==> src/rtl/cfg_pkg.sv <==
// cfg_pkg: shared state encoding and default geometry for the configuration shift chain.
package cfg_pkg;
  typedef enum logic [1:0] {IDLE, SHIFT, COMMIT} cfg_state_t;
  localparam int CFG_WIDTH = 5;
  localparam int CFG_DEPTH = 4;
endpackage

==> src/rtl/cfg_stage.sv <==
// cfg_stage: one logic block's active configuration word with load, sync clear and async reset.
module cfg_stage
  import cfg_pkg::*;
#(
  parameter int WIDTH = CFG_WIDTH
) (
  input  logic             i_clk,
  input  logic             i_rst_n,
  input  logic             i_clear,
  input  logic             i_load,
  input  logic [WIDTH-1:0] i_d,
  output logic [WIDTH-1:0] o_q
);
  logic [WIDTH-1:0] r_q;
  always_ff @(posedge i_clk or negedge i_rst_n)
    if (!i_rst_n) r_q <= '0;
    else if (i_clear) r_q <= '0;
    else if (i_load) r_q <= i_d;
  assign o_q = r_q;
endmodule

==> src/rtl/cfg_shift_chain.sv <==
// cfg_shift_chain: serial config loader with frame checking and atomic commit.
// The active image port is cfg_config because config is a reserved word.
module cfg_shift_chain
  import cfg_pkg::*;
#(
  parameter int WIDTH = CFG_WIDTH,
  parameter int DEPTH = CFG_DEPTH
) (
  input  logic                   clk,
  input  logic                   reset,
  input  logic                   clear,
  input  logic                   cfg_valid,
  output logic                   cfg_ready,
  input  logic                   cfg_bit,
  input  logic                   cfg_last,
  output logic                   cfg_out,
  output logic [WIDTH*DEPTH-1:0] cfg_config,
  output logic                   loaded,
  output logic                   err
);
  localparam int N  = WIDTH * DEPTH;
  localparam int CW = $clog2(N + 1);
  cfg_state_t    r_state;
  logic [CW-1:0] r_count;
  logic [N-1:0]  r_shadow;
  logic          r_loaded;
  logic          r_err;
  logic          w_commit;
  logic          w_accept;
  logic          w_full;
  assign w_commit  = r_state == COMMIT;
  assign cfg_ready = !w_commit && !clear;
  assign w_accept  = cfg_valid && cfg_ready;
  assign w_full    = r_count == CW'(N - 1);
  // A frame ends on cfg_last or on the Nth bit; only both together is a good frame.
  always_ff @(posedge clk or negedge reset)
    if (!reset) begin
      r_state  <= IDLE;
      r_count  <= '0;
      r_shadow <= '0;
      r_loaded <= 1'b0;
      r_err    <= 1'b0;
    end else if (clear) begin
      r_state  <= IDLE;
      r_count  <= '0;
      r_loaded <= 1'b0;
      r_err    <= 1'b0;
    end else begin
      r_loaded <= w_commit;
      if (w_commit) begin
        r_state <= IDLE;
        r_count <= '0;
      end else if (w_accept) begin
        r_shadow <= {r_shadow[N-2:0], cfg_bit};
        r_count  <= (cfg_last || w_full) ? '0 : r_count + CW'(1);
        r_state  <= (cfg_last && w_full) ? COMMIT : (cfg_last || w_full) ? IDLE : SHIFT;
        if (cfg_last != w_full) r_err <= 1'b1;
      end
    end
  for (genvar i = 0; i < DEPTH; i++) begin : g_stage
    cfg_stage #(.WIDTH(WIDTH)) u_stage (
      .i_clk  (clk),
      .i_rst_n(reset),
      .i_clear(clear),
      .i_load (w_commit),
      .i_d    (r_shadow[i*WIDTH +: WIDTH]),
      .o_q    (cfg_config[i*WIDTH +: WIDTH])
    );
  end
  assign cfg_out = r_shadow[N-1];
  assign loaded  = r_loaded;
  assign err     = r_err;
endmodule
==> config.mk <==
export PLATFORM = asap7
export DESIGN_NAME = cfg_shift_chain
export DESIGN_NICKNAME = d
export VERILOG_FILES = /design/src/rtl/cfg_pkg.sv /design/src/rtl/cfg_stage.sv /design/src/rtl/cfg_shift_chain.sv
export SDC_FILE = /design/constraint.sdc
export NUM_CORES = 1
export LEC_CHECK = 0
export BUFFER_PORTS_ARGS = -buffer_cell BUFx3_ASAP7_75t_R
export CAP_MARGIN = 20
export CORE_MARGIN = 1
export CORE_UTILIZATION = 51
export CORNER = BC
export CTS_CLUSTER_SIZE = 10
export DETAILED_ROUTE_END_ITERATION = 10
export HOLD_SLACK_MARGIN = 10.0
export PLACE_DENSITY = 0.73
export SYNTH_ARGS = -nofsm -noshare
export SYNTH_HDL_FRONTEND = slang
export SYNTH_SLANG_ARGS = --single-unit
export TNS_END_PERCENT = 10
==> constraint.sdc <==
# times in ps, capacitances in fF
create_clock -name clk -period 221 [get_ports clk]
set_clock_uncertainty 10 [all_clocks]
set_input_delay 11.05 -clock clk [delete_from_list [all_inputs] [get_ports clk]]
set_output_delay 11.05 -clock clk [all_outputs]
set_load 5 [all_outputs]
# Word level (Yosys, flattened, before mapping)
# Cells that the tools add are included.
word_totals:
  reg_bits: 49
  inputBits: 6
  out_inout_bits: 24
  word_cells: 50
classes:
  addsub: 1
  n_eq_ne: 4
  n_mux: 22
  n_bitwise: 2
  reduce_logical: 12
op_table:
  columns: ["op", "n"]
  rows:
  - ["2-to-1 mux 5 bit", 12]
  - ["2-to-1 mux 2 bit", 4]
  - ["2-to-1 mux 1 bit", 6]
  - ["AND reduction 3 bit", 2]
  - ["nonzero test 2 bit", 3]
  - ["adder 5 x 1 -> 5 bit (second input constant)", 1]
  - ["equality test 5 bit (second input constant)", 1]
  - ["logical AND 1 bit", 3]
  - ["nonzero test 3 bit", 1]
  - ["equality test 2 bit (second input constant)", 1]
  - ["logical NOT 1 bit", 2]
  - ["!= test 2 bit (second input constant)", 1]
  - ["inverter 1 bit", 2]
  - ["logical OR 1 bit", 1]
  - ["!= test 1 bit", 1]

# Longest topological paths before layout
# Gate-level depths: netlist of the first run.
logic_depth:
  word_depth: 7
  ltp_mapped: 7
  mapped_depth_nobuf: 5

# Modules after synthesis
# A second synthesis of the first run with hierarchy kept.
unflattened:
  hier_cells: 247
  hier_area_um2: 35.998
by_module_without_submodules:
  columns: ["module", "n_inst", "cells_per_inst", "area_each_um2"]
  rows:
  - ["cfg_shift_chain", 1, 135, 20.660]
  - ["cfg_stage", 4, 28, 3.835]

# Worst setup path before layout of the first run
# Ideal clock, no wire load.
synth_timing:
  kind: "reg2reg"
  from: "register r_count[0]"
  to: "register r_err, in the netlist err"
  t_arrival_ps: 132.6
  required_ps: 195.5
  setup_slack_ps: 62.8
  stages_incl_launch_ff: 5
  path_buffers: 0
  synth_period_minus_slack_ps: 158.2
  cell_sequence: "DFFASRHQNx1 -> NOR2x1 -> AND4x1 -> XNOR2x2 -> OAI22x1"
synth_via:
  elab_chain_cells: 4
synth_rtl:
  columns: ["element", "line_no", "text"]
  rows:
  - ["start, declared", "cfg_shift_chain.sv:24", "logic [CW-1:0] r_count;"]
  - ["start signal, assigned", "cfg_shift_chain.sv:55", "r_count <= (cfg_last || w_full) ? '0 : r_count + CW'(1);"]
  - ["equality test 5 bit", "cfg_shift_chain.sv:34", "assign w_full = r_count == CW'(N - 1);"]
  - ["!= test 1 bit", "cfg_shift_chain.sv:57", "if (cfg_last != w_full) r_err <= 1'b1;"]
  - ["nonzero test 2 bit (no line)", null, null]
  - ["AND reduction 3 bit (no line)", null, null]
  - ["end signal, assigned", "cfg_shift_chain.sv:42", "r_err <= 1'b0;"]
  - ["end signal, assigned", "cfg_shift_chain.sv:47", "r_err <= 1'b0;"]
  - ["end signal, assigned", "cfg_shift_chain.sv:57", null]
  - ["end, declared", "cfg_shift_chain.sv:27", "logic r_err;"]
# No other way between the ends.
# A chain may end at the register's enable or synchronous reset.

# Final worst setup path of the first run
layout_timing:
  from: "register r_state[1]"
  to: "output port cfg_ready"
layout_via:
  elab_chain_cells: 3
layout_rtl:
  columns: ["element", "line_no", "text"]
  rows:
  - ["start, declared", "cfg_shift_chain.sv:23", "cfg_state_t r_state;"]
  - ["start signal, assigned", "cfg_shift_chain.sv:56", "r_state <= (cfg_last && w_full) ? COMMIT : (cfg_last || w_full) ? IDLE : SHIFT;"]
  - ["equality test 2 bit", "cfg_shift_chain.sv:31", "assign w_commit = r_state == COMMIT;"]
  - ["logical NOT 1 bit", "cfg_shift_chain.sv:32", "assign cfg_ready = !w_commit && !clear;"]
  - ["logical AND 1 bit", "cfg_shift_chain.sv:32", null]
  - ["end, declared", "cfg_shift_chain.sv:13", "output logic cfg_ready,"]
# No other way between the ends.

==> impl_metrics.csv, run 1 <==
group,metric,value,unit
logic_synthesis,avgSynthCellArea,0.1701,µm²
placed_design,post-place-ws,50.87,ps
setup_path,path_cells,"INVx2, AO21x1, INVx4, BUFx3",
clock_network,clk_latency,41,ps
timing,timing.final.ws_setup,27.20,ps
clock_network,cts_max_path_buffers,2,
timing,fin_crit_sh,87.69,%
global_routing,grt_pass1_wl,860,µm
timing,fmaxAchievable,5160,MHz
setup_path,startpoint_type,"flip-flop",
setup_path,worstPathMaxFanout,25,
route,drcViolationCount,0,
power_and_ir_drop,power_per_cell_area,13550,mW/mm²
route,drtIter0Drc,65,
setup_path,r2r_start,"r_count[0]",
logic_synthesis,ys_seq_area_share,58.39,%
timing,rsz0062_at_grt,"no",
timing,hold_viol,0,
layout,diodes,0,
setup_path,max_stage_delay,50,ps
job,cap_violations,0,
setup_path,rr_endpoint,"err",
layout,layout-drive-gt1-share,25.89,%
timing,min_period,193.8,ps
layout,register_area,18.57,µm²
logic_synthesis,synthesis.area,31.81,µm²
layout,multiInputGateArea,10.53,µm²
route,wl_per_cell,1.473,µm
setup_path,endpoint_kind,"output port",
clock_network,cts_tree,"done",
global_routing,grt_max_degree,50,
logic_synthesis,ys_ff_latch,49,
status,status,"finished, final reports clean",
timing,drv_slew,0,
clock_network,cts_sinks,49,
global_routing,grt_pass1_vias,1897,
clock_network,cts_made_buffers,5,
logic_synthesis,async_flop_share,100.0,%
route,dr.pass1.iters,3,
clock_network,cts_resized,0,
global_routing,track_usage,6.605,%
floorplanning,fp.dieH,9.898,µm
floorplanning,fp.coreArea,59.19,µm²
logic_synthesis,yosysWarnings,1,
layout,fill_cells,349,
placed_design,io_buffers,29,
route,avgViaCountPerCell,5.941,
placed_design,dp_hpwl,339.3,µm
layout,final_cell_mix,"DFFASRHQNx1 (49), TIEHIx1 (49), BUFx3 (32)",
floorplanning,placementRows,28,
logic_synthesis,syn_inst,187,
logic_synthesis,ys.flop_type,"DFFASRHQNx1",
timing,max_slew.worst_pin.slew,159.1,ps
setup_path,arrival,173,ps
setup_path,r2r_setup_slack,38,ps
route,wl,498,µm
floorplanning,start_util,53.74,%
route,dr_total_vias,2008,
power_and_ir_drop,ir_worst_vdd,0.003909,V
timing,setup_viol,0,
layout,num-nets-final,288,
setup_path,path_class,"reg2out",
clock_network,clk_pin_slew,31,ps
global_routing,grt_overflow_total,0,
placed_design,gp_congestion,0.5383,
setup_path,required,200,ps
worst_hold_path,worst_hold_path_type,"in2async",
floorplanning,die_w,9.898,µm
route,final_antenna_net_count,0,
setup_path,cp_slowest_cell,"DFFASRHQNx1",
timing,final.setup.tns,0,ps
power_and_ir_drop,power_leakage,0.01808,µW
layout,area_growth,23.46,%
floorplanning,ios,30,
timing,max_slew_margin,50.29,%
logic_synthesis,synth_cell_type_count,24,
floorplanning,die-area,97.97,µm²
setup_path,rr_worst_depth,5,
clock_network,cts_max_level,2,
clock_network,cts-root-buf,"BUFx2",
cells in the mapped netlist, types with 2 or more instances:
cell | number | area [µm²]
OAI22x1 | 20 | 2.916
BUFx4f | 2 | 0.2333
AND3x1 | 20 | 1.750
AOI21x1 | 20 | 2.333
BUFx6f | 3 | 0.4374
OR3x1 | 6 | 0.5249
AND4x1 | 3 | 0.3062
INVx1 | 30 | 1.312
OAI21x1 | 2 | 0.2333
BUFx3 | 2 | 0.1750
BUFx2 | 5 | 0.3645
NOR2x1 | 6 | 0.5249
DFFASRHQNx1 | 49 | 18.57
OA21x2 | 7 | 0.7144
XNOR2x2 | 3 | 0.4811
where the power goes:
part           internal (µW)  switching, µW  total (µW)
Sequential               268           31.3         300
Clock                   57.0           99.7         157
Combinational           29.4           46.7        76.1
kinds of logic (layout without fill, tap and decap cells):
kind of cell / Yosys count / count (layout) / share of synthesized area, %
compound gates: 53 / 53 / 21.26
xor+xnor: 3 / 3 / 1.512
buf+inv: 44 / 91 / 8.387
flops: 49 / 49 / 58.39
other cells: 1 / 49 / 0.1375
simple gates: 37 / 37 / 10.31
metal layers:
metal  up-vias  routed length (µm)  track usage (%)
M6           0                   0                0
M1         764                   -                -
M2        1146                 184            14.31
M7           -                   0                0
M3          78                 261            13.73
M5           0                  17            2.153
M4          20                  35            2.108
state kept, by name (all words and copies together), names as in the netlist:
name / cells
g_stage.u_stage.o_q: 20
r_shadow: 20
r_count: 5
r_state: 2
err: 1
loaded: 1
metrics by stage:
step                hold WS (ps)  std cells  instance area [µm²]  total power [µW]  util [%]
floorplan                 -15.85        235                33.91             360.7         -
global placement           10.32        312                37.28             374.8     62.98
detailed placement         10.34        312                37.28             375.6     62.98
CTS                        11.28        338                39.28             532.9     66.35
global route               11.30        338                39.28             548.6     66.35
finish                     7.790        338                39.28             532.3     66.35
critical path: cells and delay by family, from the launching register on:
kind	cells	cell delay, ps
buffers and inverters	3	54
AO/OA/AOI/OAI	1	25
flip-flops	1	50
layout make-up:
type,count,area share (%)
flip-flops and latches,49,47.29
multi-input cells,93,26.80
repair buffers,52,11.02
tie cells,49,5.457
well taps,56,4.157
inverters,32,3.712
clock buffers,7,1.559
timing repair:
action	in CTS	in global routing
hold endpoints to repair	87	0
setup buffers	0	0
hold buffers	19	0
worst max path at each step:
stage,start,endpoint,depth (start not counted)
after floorplan,r_count[0],err,4
after global placement,cfg_valid,r_shadow[19],5
after detailed placement,cfg_valid,r_shadow[19],5
after CTS,r_state[1],cfg_ready,4
after global routing,r_state[1],cfg_ready,4
final,r_state[1],cfg_ready,4
Note: power is estimated with default switching activity, not from simulation.
==> run 2, diff against run 1 <==
--- a/config.mk
+++ b/config.mk
@@ -13,7 +13,7 @@
 export CTS_CLUSTER_SIZE = 10
 export DETAILED_ROUTE_END_ITERATION = 10
 export HOLD_SLACK_MARGIN = 10.0
-export PLACE_DENSITY = 0.73
+export PLACE_DENSITY_LB_ADDON = 0.05
 export SYNTH_ARGS = -nofsm -noshare
 export SYNTH_HDL_FRONTEND = slang
 export SYNTH_SLANG_ARGS = --single-unit
==> run 2 against run 1 <==
  * Die area did not move
  * Via count rose by 0.95%
  * Critical path depth did not move
  * Register-to-register slack barely moved
  * Hold slack improved by 7.2 ps
  * Critical path type unchanged
  * Largest power group unchanged
  * Highest routed layer unchanged
==> impl_metrics.csv, run 2 (synthesized netlist as in run 1, its figures left out) <==
group,metric,value,unit
status,status,"finished, final reports clean",
worst_hold_path,worst_hold_path_type,"in2async",
setup_path,rr_endpoint,"r_count[4]",
setup_path,required,200,ps
setup_path,critPathBufInv,3,
timing,hold_viol,0,
layout,final_cell_mix,"DFFASRHQNx1 (49), TIEHIx1 (49), BUFx3 (31)",
floorplanning,start_util,53.74,%
floorplanning,fp.dieH,9.898,µm
setup_path,startpoint_type,"flip-flop",
route,wl_per_cell,1.463,µm
placed_design,post-place-ws,52.03,ps
clock_network,cts_max_level,2,
placed_design,io_buffers,29,
route,dr_total_vias,2027,
route,wl,499,µm
global_routing,grt_pass1_vias,1912,
setup_path,arrival,173,ps
clock_network,cts_max_path_buffers,2,
layout,area_growth,25.16,%
floorplanning,fp.coreArea,59.19,µm²
clock_network,ctsHoldBuffers,20,
timing,drv_slew,0,
setup_path,startpoint,"r_state[1]",
route,dr.pass1.iters,3,
timing,fmaxAchievable,5149,MHz
route,avgViaCountPerCell,5.944,
power_and_ir_drop,power_leakage,0.01866,µW
placed_design,dp_hpwl,328.7,µm
floorplanning,die-area,97.97,µm²
timing,fin_crit_sh,87.88,%
timing,min_period,194.2,ps
clock_network,cts_resized,0,
floorplanning,die_w,9.898,µm
setup_path,endpoint_kind,"output port",
layout,num-nets-final,290,
setup_path,worstPathMaxFanout,25,
global_routing,grt_max_degree,50,
timing,timing.final.ws_setup,26.79,ps
route,final_antenna_net_count,0,
clock_network,cts_tree,"done",
timing,fin_hold_ws,14.94,ps
layout,layout-drive-gt1-share,26.67,%
setup_path,path_class,"reg2out",
clock_network,cts_made_buffers,5,
clock_network,clk_pin_slew,32,ps
clock_network,cts_sinks,49,
clock_network,cts-root-buf,"BUFx2",
setup_path,r2r_setup_slack,38,ps
power_and_ir_drop,ir_worst_vdd,0.004389,V
global_routing,track_usage,6.518,%
clock_network,postCtsSetupBuffers,0,
floorplanning,ios,30,
setup_path,rr_worst_depth,6,
setup_path,max_stage_delay,49,ps
global_routing,grt_pass1_wl,844,µm
timing,setup_viol,0,
timing,rsz0062_at_grt,"no",
timing,max_slew.worst_pin.slew,163.1,ps
route,drcViolationCount,0,
setup_path,path_delay_family,"buffers and inverters",
timing,final.setup.tns,0,ps
layout,diodes,0,
placed_design,gp_congestion,0.5170,
route,drtIter0Drc,47,
power_and_ir_drop,power_per_cell_area,14610,mW/mm²
setup_path,path_cells,"INVx2, AO21x1, INVx4, BUFx3",
clock_network,clk_latency,41,ps
setup_path,cp_slowest_cell,"DFFASRHQNx1",
setup_path,r2r_start,"r_state[1]",
job,cap_violations,0,
global_routing,grt_overflow_total,0,
timing,max_slew_margin,49.03,%
floorplanning,placementRows,28,
## run 2: worst max path at each step
stage | endpoint | cells after the start | slack (ps)
floorplan | err | 4 | 63
global placement | r_shadow[15] | 5 | 56
detailed placement | r_shadow[15] | 5 | 52
CTS | cfg_ready | 4 | 27
global route | cfg_ready | 4 | 21
finish | cfg_ready | 4 | 27
## run 2: area by class of cell
cell class                      count  area (µm²)
Fill cell                         321       19.38
Sequential cell                    49       18.57
Multi-Input combinational cell     93       10.53
Timing Repair Buffer               54       4.534
Tie cell                           49       2.143
Tap cell                           56       1.633
Inverter                           32       1.458
Clock buffer                        8      0.9477
## run 2: power breakdown
part | internal [µW] | switching [µW] | leakage [µW]
logic | 29.9 | 46.9 | 0.0124
registers | 268 | 31.2 | 0.00547
clock network | 102 | 103 | 0.000750
## run 2: routing by layer
metal / GRT usage [%] / wire length (µm) / up-vias
M1: - / - / 769
M2: 14.40 / 183 / 1143
M3: 13.19 / 257 / 94
M4: 2.356 / 44 / 21
M5: 2.024 / 14 / 0
M6: 0 / 0 / 0
M7: 0 / 0 / -
## run 2: through the flow
step,area (µm²),util (%),power (µW),cells
2_1_floorplan,33.91,-,360.7,235
6_report,39.82,67.27,581.6,341
3_3_place_gp,37.34,63.08,375.2,312
4_1_cts,39.75,67.14,584.4,340
5_1_grt,39.82,67.27,598.8,341
3_5_place_dp,37.34,63.08,375.9,312
## run 2: tightest hold or removal path, delay by kind of cell
| family | cells | cell delay [ps] |
|---|---|---|
| buf+inv | 4 | 90 |
==> run 3, diff against run 2 <==
--- a/config.mk
+++ b/config.mk
@@ -14,6 +14,7 @@
 export DETAILED_ROUTE_END_ITERATION = 10
 export HOLD_SLACK_MARGIN = 10.0
 export PLACE_DENSITY_LB_ADDON = 0.05
+export RECOVER_POWER = 50
 export SYNTH_ARGS = -nofsm -noshare
 export SYNTH_HDL_FRONTEND = slang
 export SYNTH_SLANG_ARGS = --single-unit
==> run 3 against run 2 <==
  * Via count hardly changed
  * Fmax hardly changed
  * Core utilization is 0.32 points lower
  * Clock-buffer cell count stayed put
  * Critical endpoint unchanged
  * Combinational power is 0.5% lower
==> impl_metrics.csv, run 3 (synthesized netlist as in run 1, its figures left out) <==
group,metric,value,unit
floorplanning,fp.dieH,9.898,µm
timing,setup_viol,0,
setup_path,worstPathMaxFanout,25,
power_and_ir_drop,power_per_cell_area,14670,mW/mm²
global_routing,grt_max_degree,50,
layout,diodes,0,
setup_path,rr_worst_depth,6,
timing,fin_crit_sh,87.85,%
worst_hold_path,worst_hold_path_type,"in2async",
setup_path,max_stage_delay,49,ps
floorplanning,die_w,9.898,µm
timing,min_period,194.2,ps
floorplanning,ios,30,
timing,fmaxAchievable,5151,MHz
clock_network,cts_max_path_buffers,2,
global_routing,track_usage,6.518,%
clock_network,clk_latency,41,ps
timing,max_slew_margin,49.03,%
timing,hold_viol,0,
placed_design,gp_congestion,0.5170,
clock_network,cts_max_level,2,
setup_path,r2r_start,"r_state[1]",
timing,final.setup.tns,0,ps
clock_network,clk_pin_slew,32,ps
setup_path,required,200,ps
layout,num-nets-final,290,
setup_path,endpoint_kind,"output port",
setup_path,r2r_setup_slack,38,ps
global_routing,grt_overflow_total,0,
placed_design,dp_cells,312,
floorplanning,die-area,97.97,µm²
timing,rsz0062_at_grt,"no",
route,drtIter0Drc,47,
route,final_antenna_net_count,0,
job,cap_violations,0,
floorplanning,start_util,53.74,%
status,status,"finished, final reports clean",
route,wl,500,µm
layout,instances_no_fill,341,
setup_path,path_class,"reg2out",
layout,area_growth,24.56,%
setup_path,rr_endpoint,"r_count[4]",
setup_path,cp_slowest_cell,"DFFASRHQNx1",
layout,final_cell_mix,"DFFASRHQNx1 (49), TIEHIx1 (49), BUFx2 (39)",
power_and_ir_drop,power_leakage,0.01823,µW
route,avgViaCountPerCell,5.950,
clock_network,cts-root-buf,"BUFx2",
floorplanning,fp.coreArea,59.19,µm²
clock_network,cts_tree,"done",
clock_network,cts_sinks,49,
route,dr.pass1.iters,3,
layout,layout-drive-gt1-share,26.67,%
setup_path,path_cells,"INVx2, AO21x1, INVx4, BUFx3",
floorplanning,placementRows,28,
setup_path,arrival,173,ps
placed_design,io_buffers,29,
route,wl_per_cell,1.466,µm
route,dr_total_vias,2029,
global_routing,grt_pass1_vias,1912,
power_and_ir_drop,ir_worst_vdd,0.004566,V
route,drcViolationCount,0,
timing,drv_slew,0,
setup_path,startpoint_type,"flip-flop",
placed_design,dp_hpwl,328.7,µm
clock_network,cts_made_buffers,5,
global_routing,grt_pass1_wl,844,µm
timing,max_slew.worst_pin.slew,163.1,ps
-- run 3: worst max path at each step --
stage / startpoint / end / slack [ps] / cells past startpoint
finish: r_state[1] / cfg_ready / 27 / 4
global route: r_state[1] / cfg_ready / 21 / 4
CTS: r_state[1] / cfg_ready / 27 / 4
detailed placement: cfg_valid / r_shadow[15] / 52 / 5
global placement: cfg_valid / r_shadow[15] / 56 / 5
floorplan: r_count[0] / err / 63 / 4
-- run 3: area by class of cell --
class,instances,area (µm²)
sequential,49,18.57
tap,56,1.633
clock buffer,8,0.9477
inverter,32,1.458
timing repair buffer,54,4.345
tie,49,2.143
multi-input combinational,93,10.53
fill,326,19.57
-- run 3: worst max-delay path: cells and delay by family (launching register included) --
family                 cells  cell delay [ps]
AOI/OAI and AO/OA          1               25
buffers and inverters      3               54
DFF                        1               49
-- run 3: per-layer routing --
metal | GRT usage [%] | vias up | wire [µm]
M3 | 13.19 | 94 | 257
M2 | 14.40 | 1145 | 184
M4 | 2.356 | 21 | 44
M5 | 2.024 | 0 | 14
M1 | - | 769 | -
M6 | 0 | 0 | 0
M7 | 0 | - | 0
-- run 3: what timing repair did --
action                                 CTS  global route
gates resized for setup                  0             0
setup buffers                            0             0
hold buffers                            20             1
endpoints found under the hold margin   97             3
-- run 3: where the power goes --
group | switching (µW) | total [µW] | leakage, µW | internal, µW
logic | 46.8 | 76.4 | 0.0120 | 29.6
clock network | 103 | 205 | 0.000750 | 102
registers | 31.2 | 299 | 0.00547 | 268
total | 181 | 581 | 0.0182 | 400
-- run 3: through the flow --
stage | hold WS [ps] | worst slack, ps | util, % | power (µW) | instance area [µm²]
CTS | 10.84 | 27.05 | 67.14 | 584.4 | 39.75
floorplan | -15.85 | 62.84 | - | 360.7 | 33.91
global placement | 10.18 | 55.53 | 63.08 | 375.2 | 37.34
finish | 15.71 | 26.85 | 66.95 | 581.2 | 39.63
detailed placement | 10.57 | 52.03 | 63.08 | 375.9 | 37.34
global route | 16.97 | 20.85 | 66.95 | 598.4 | 39.63
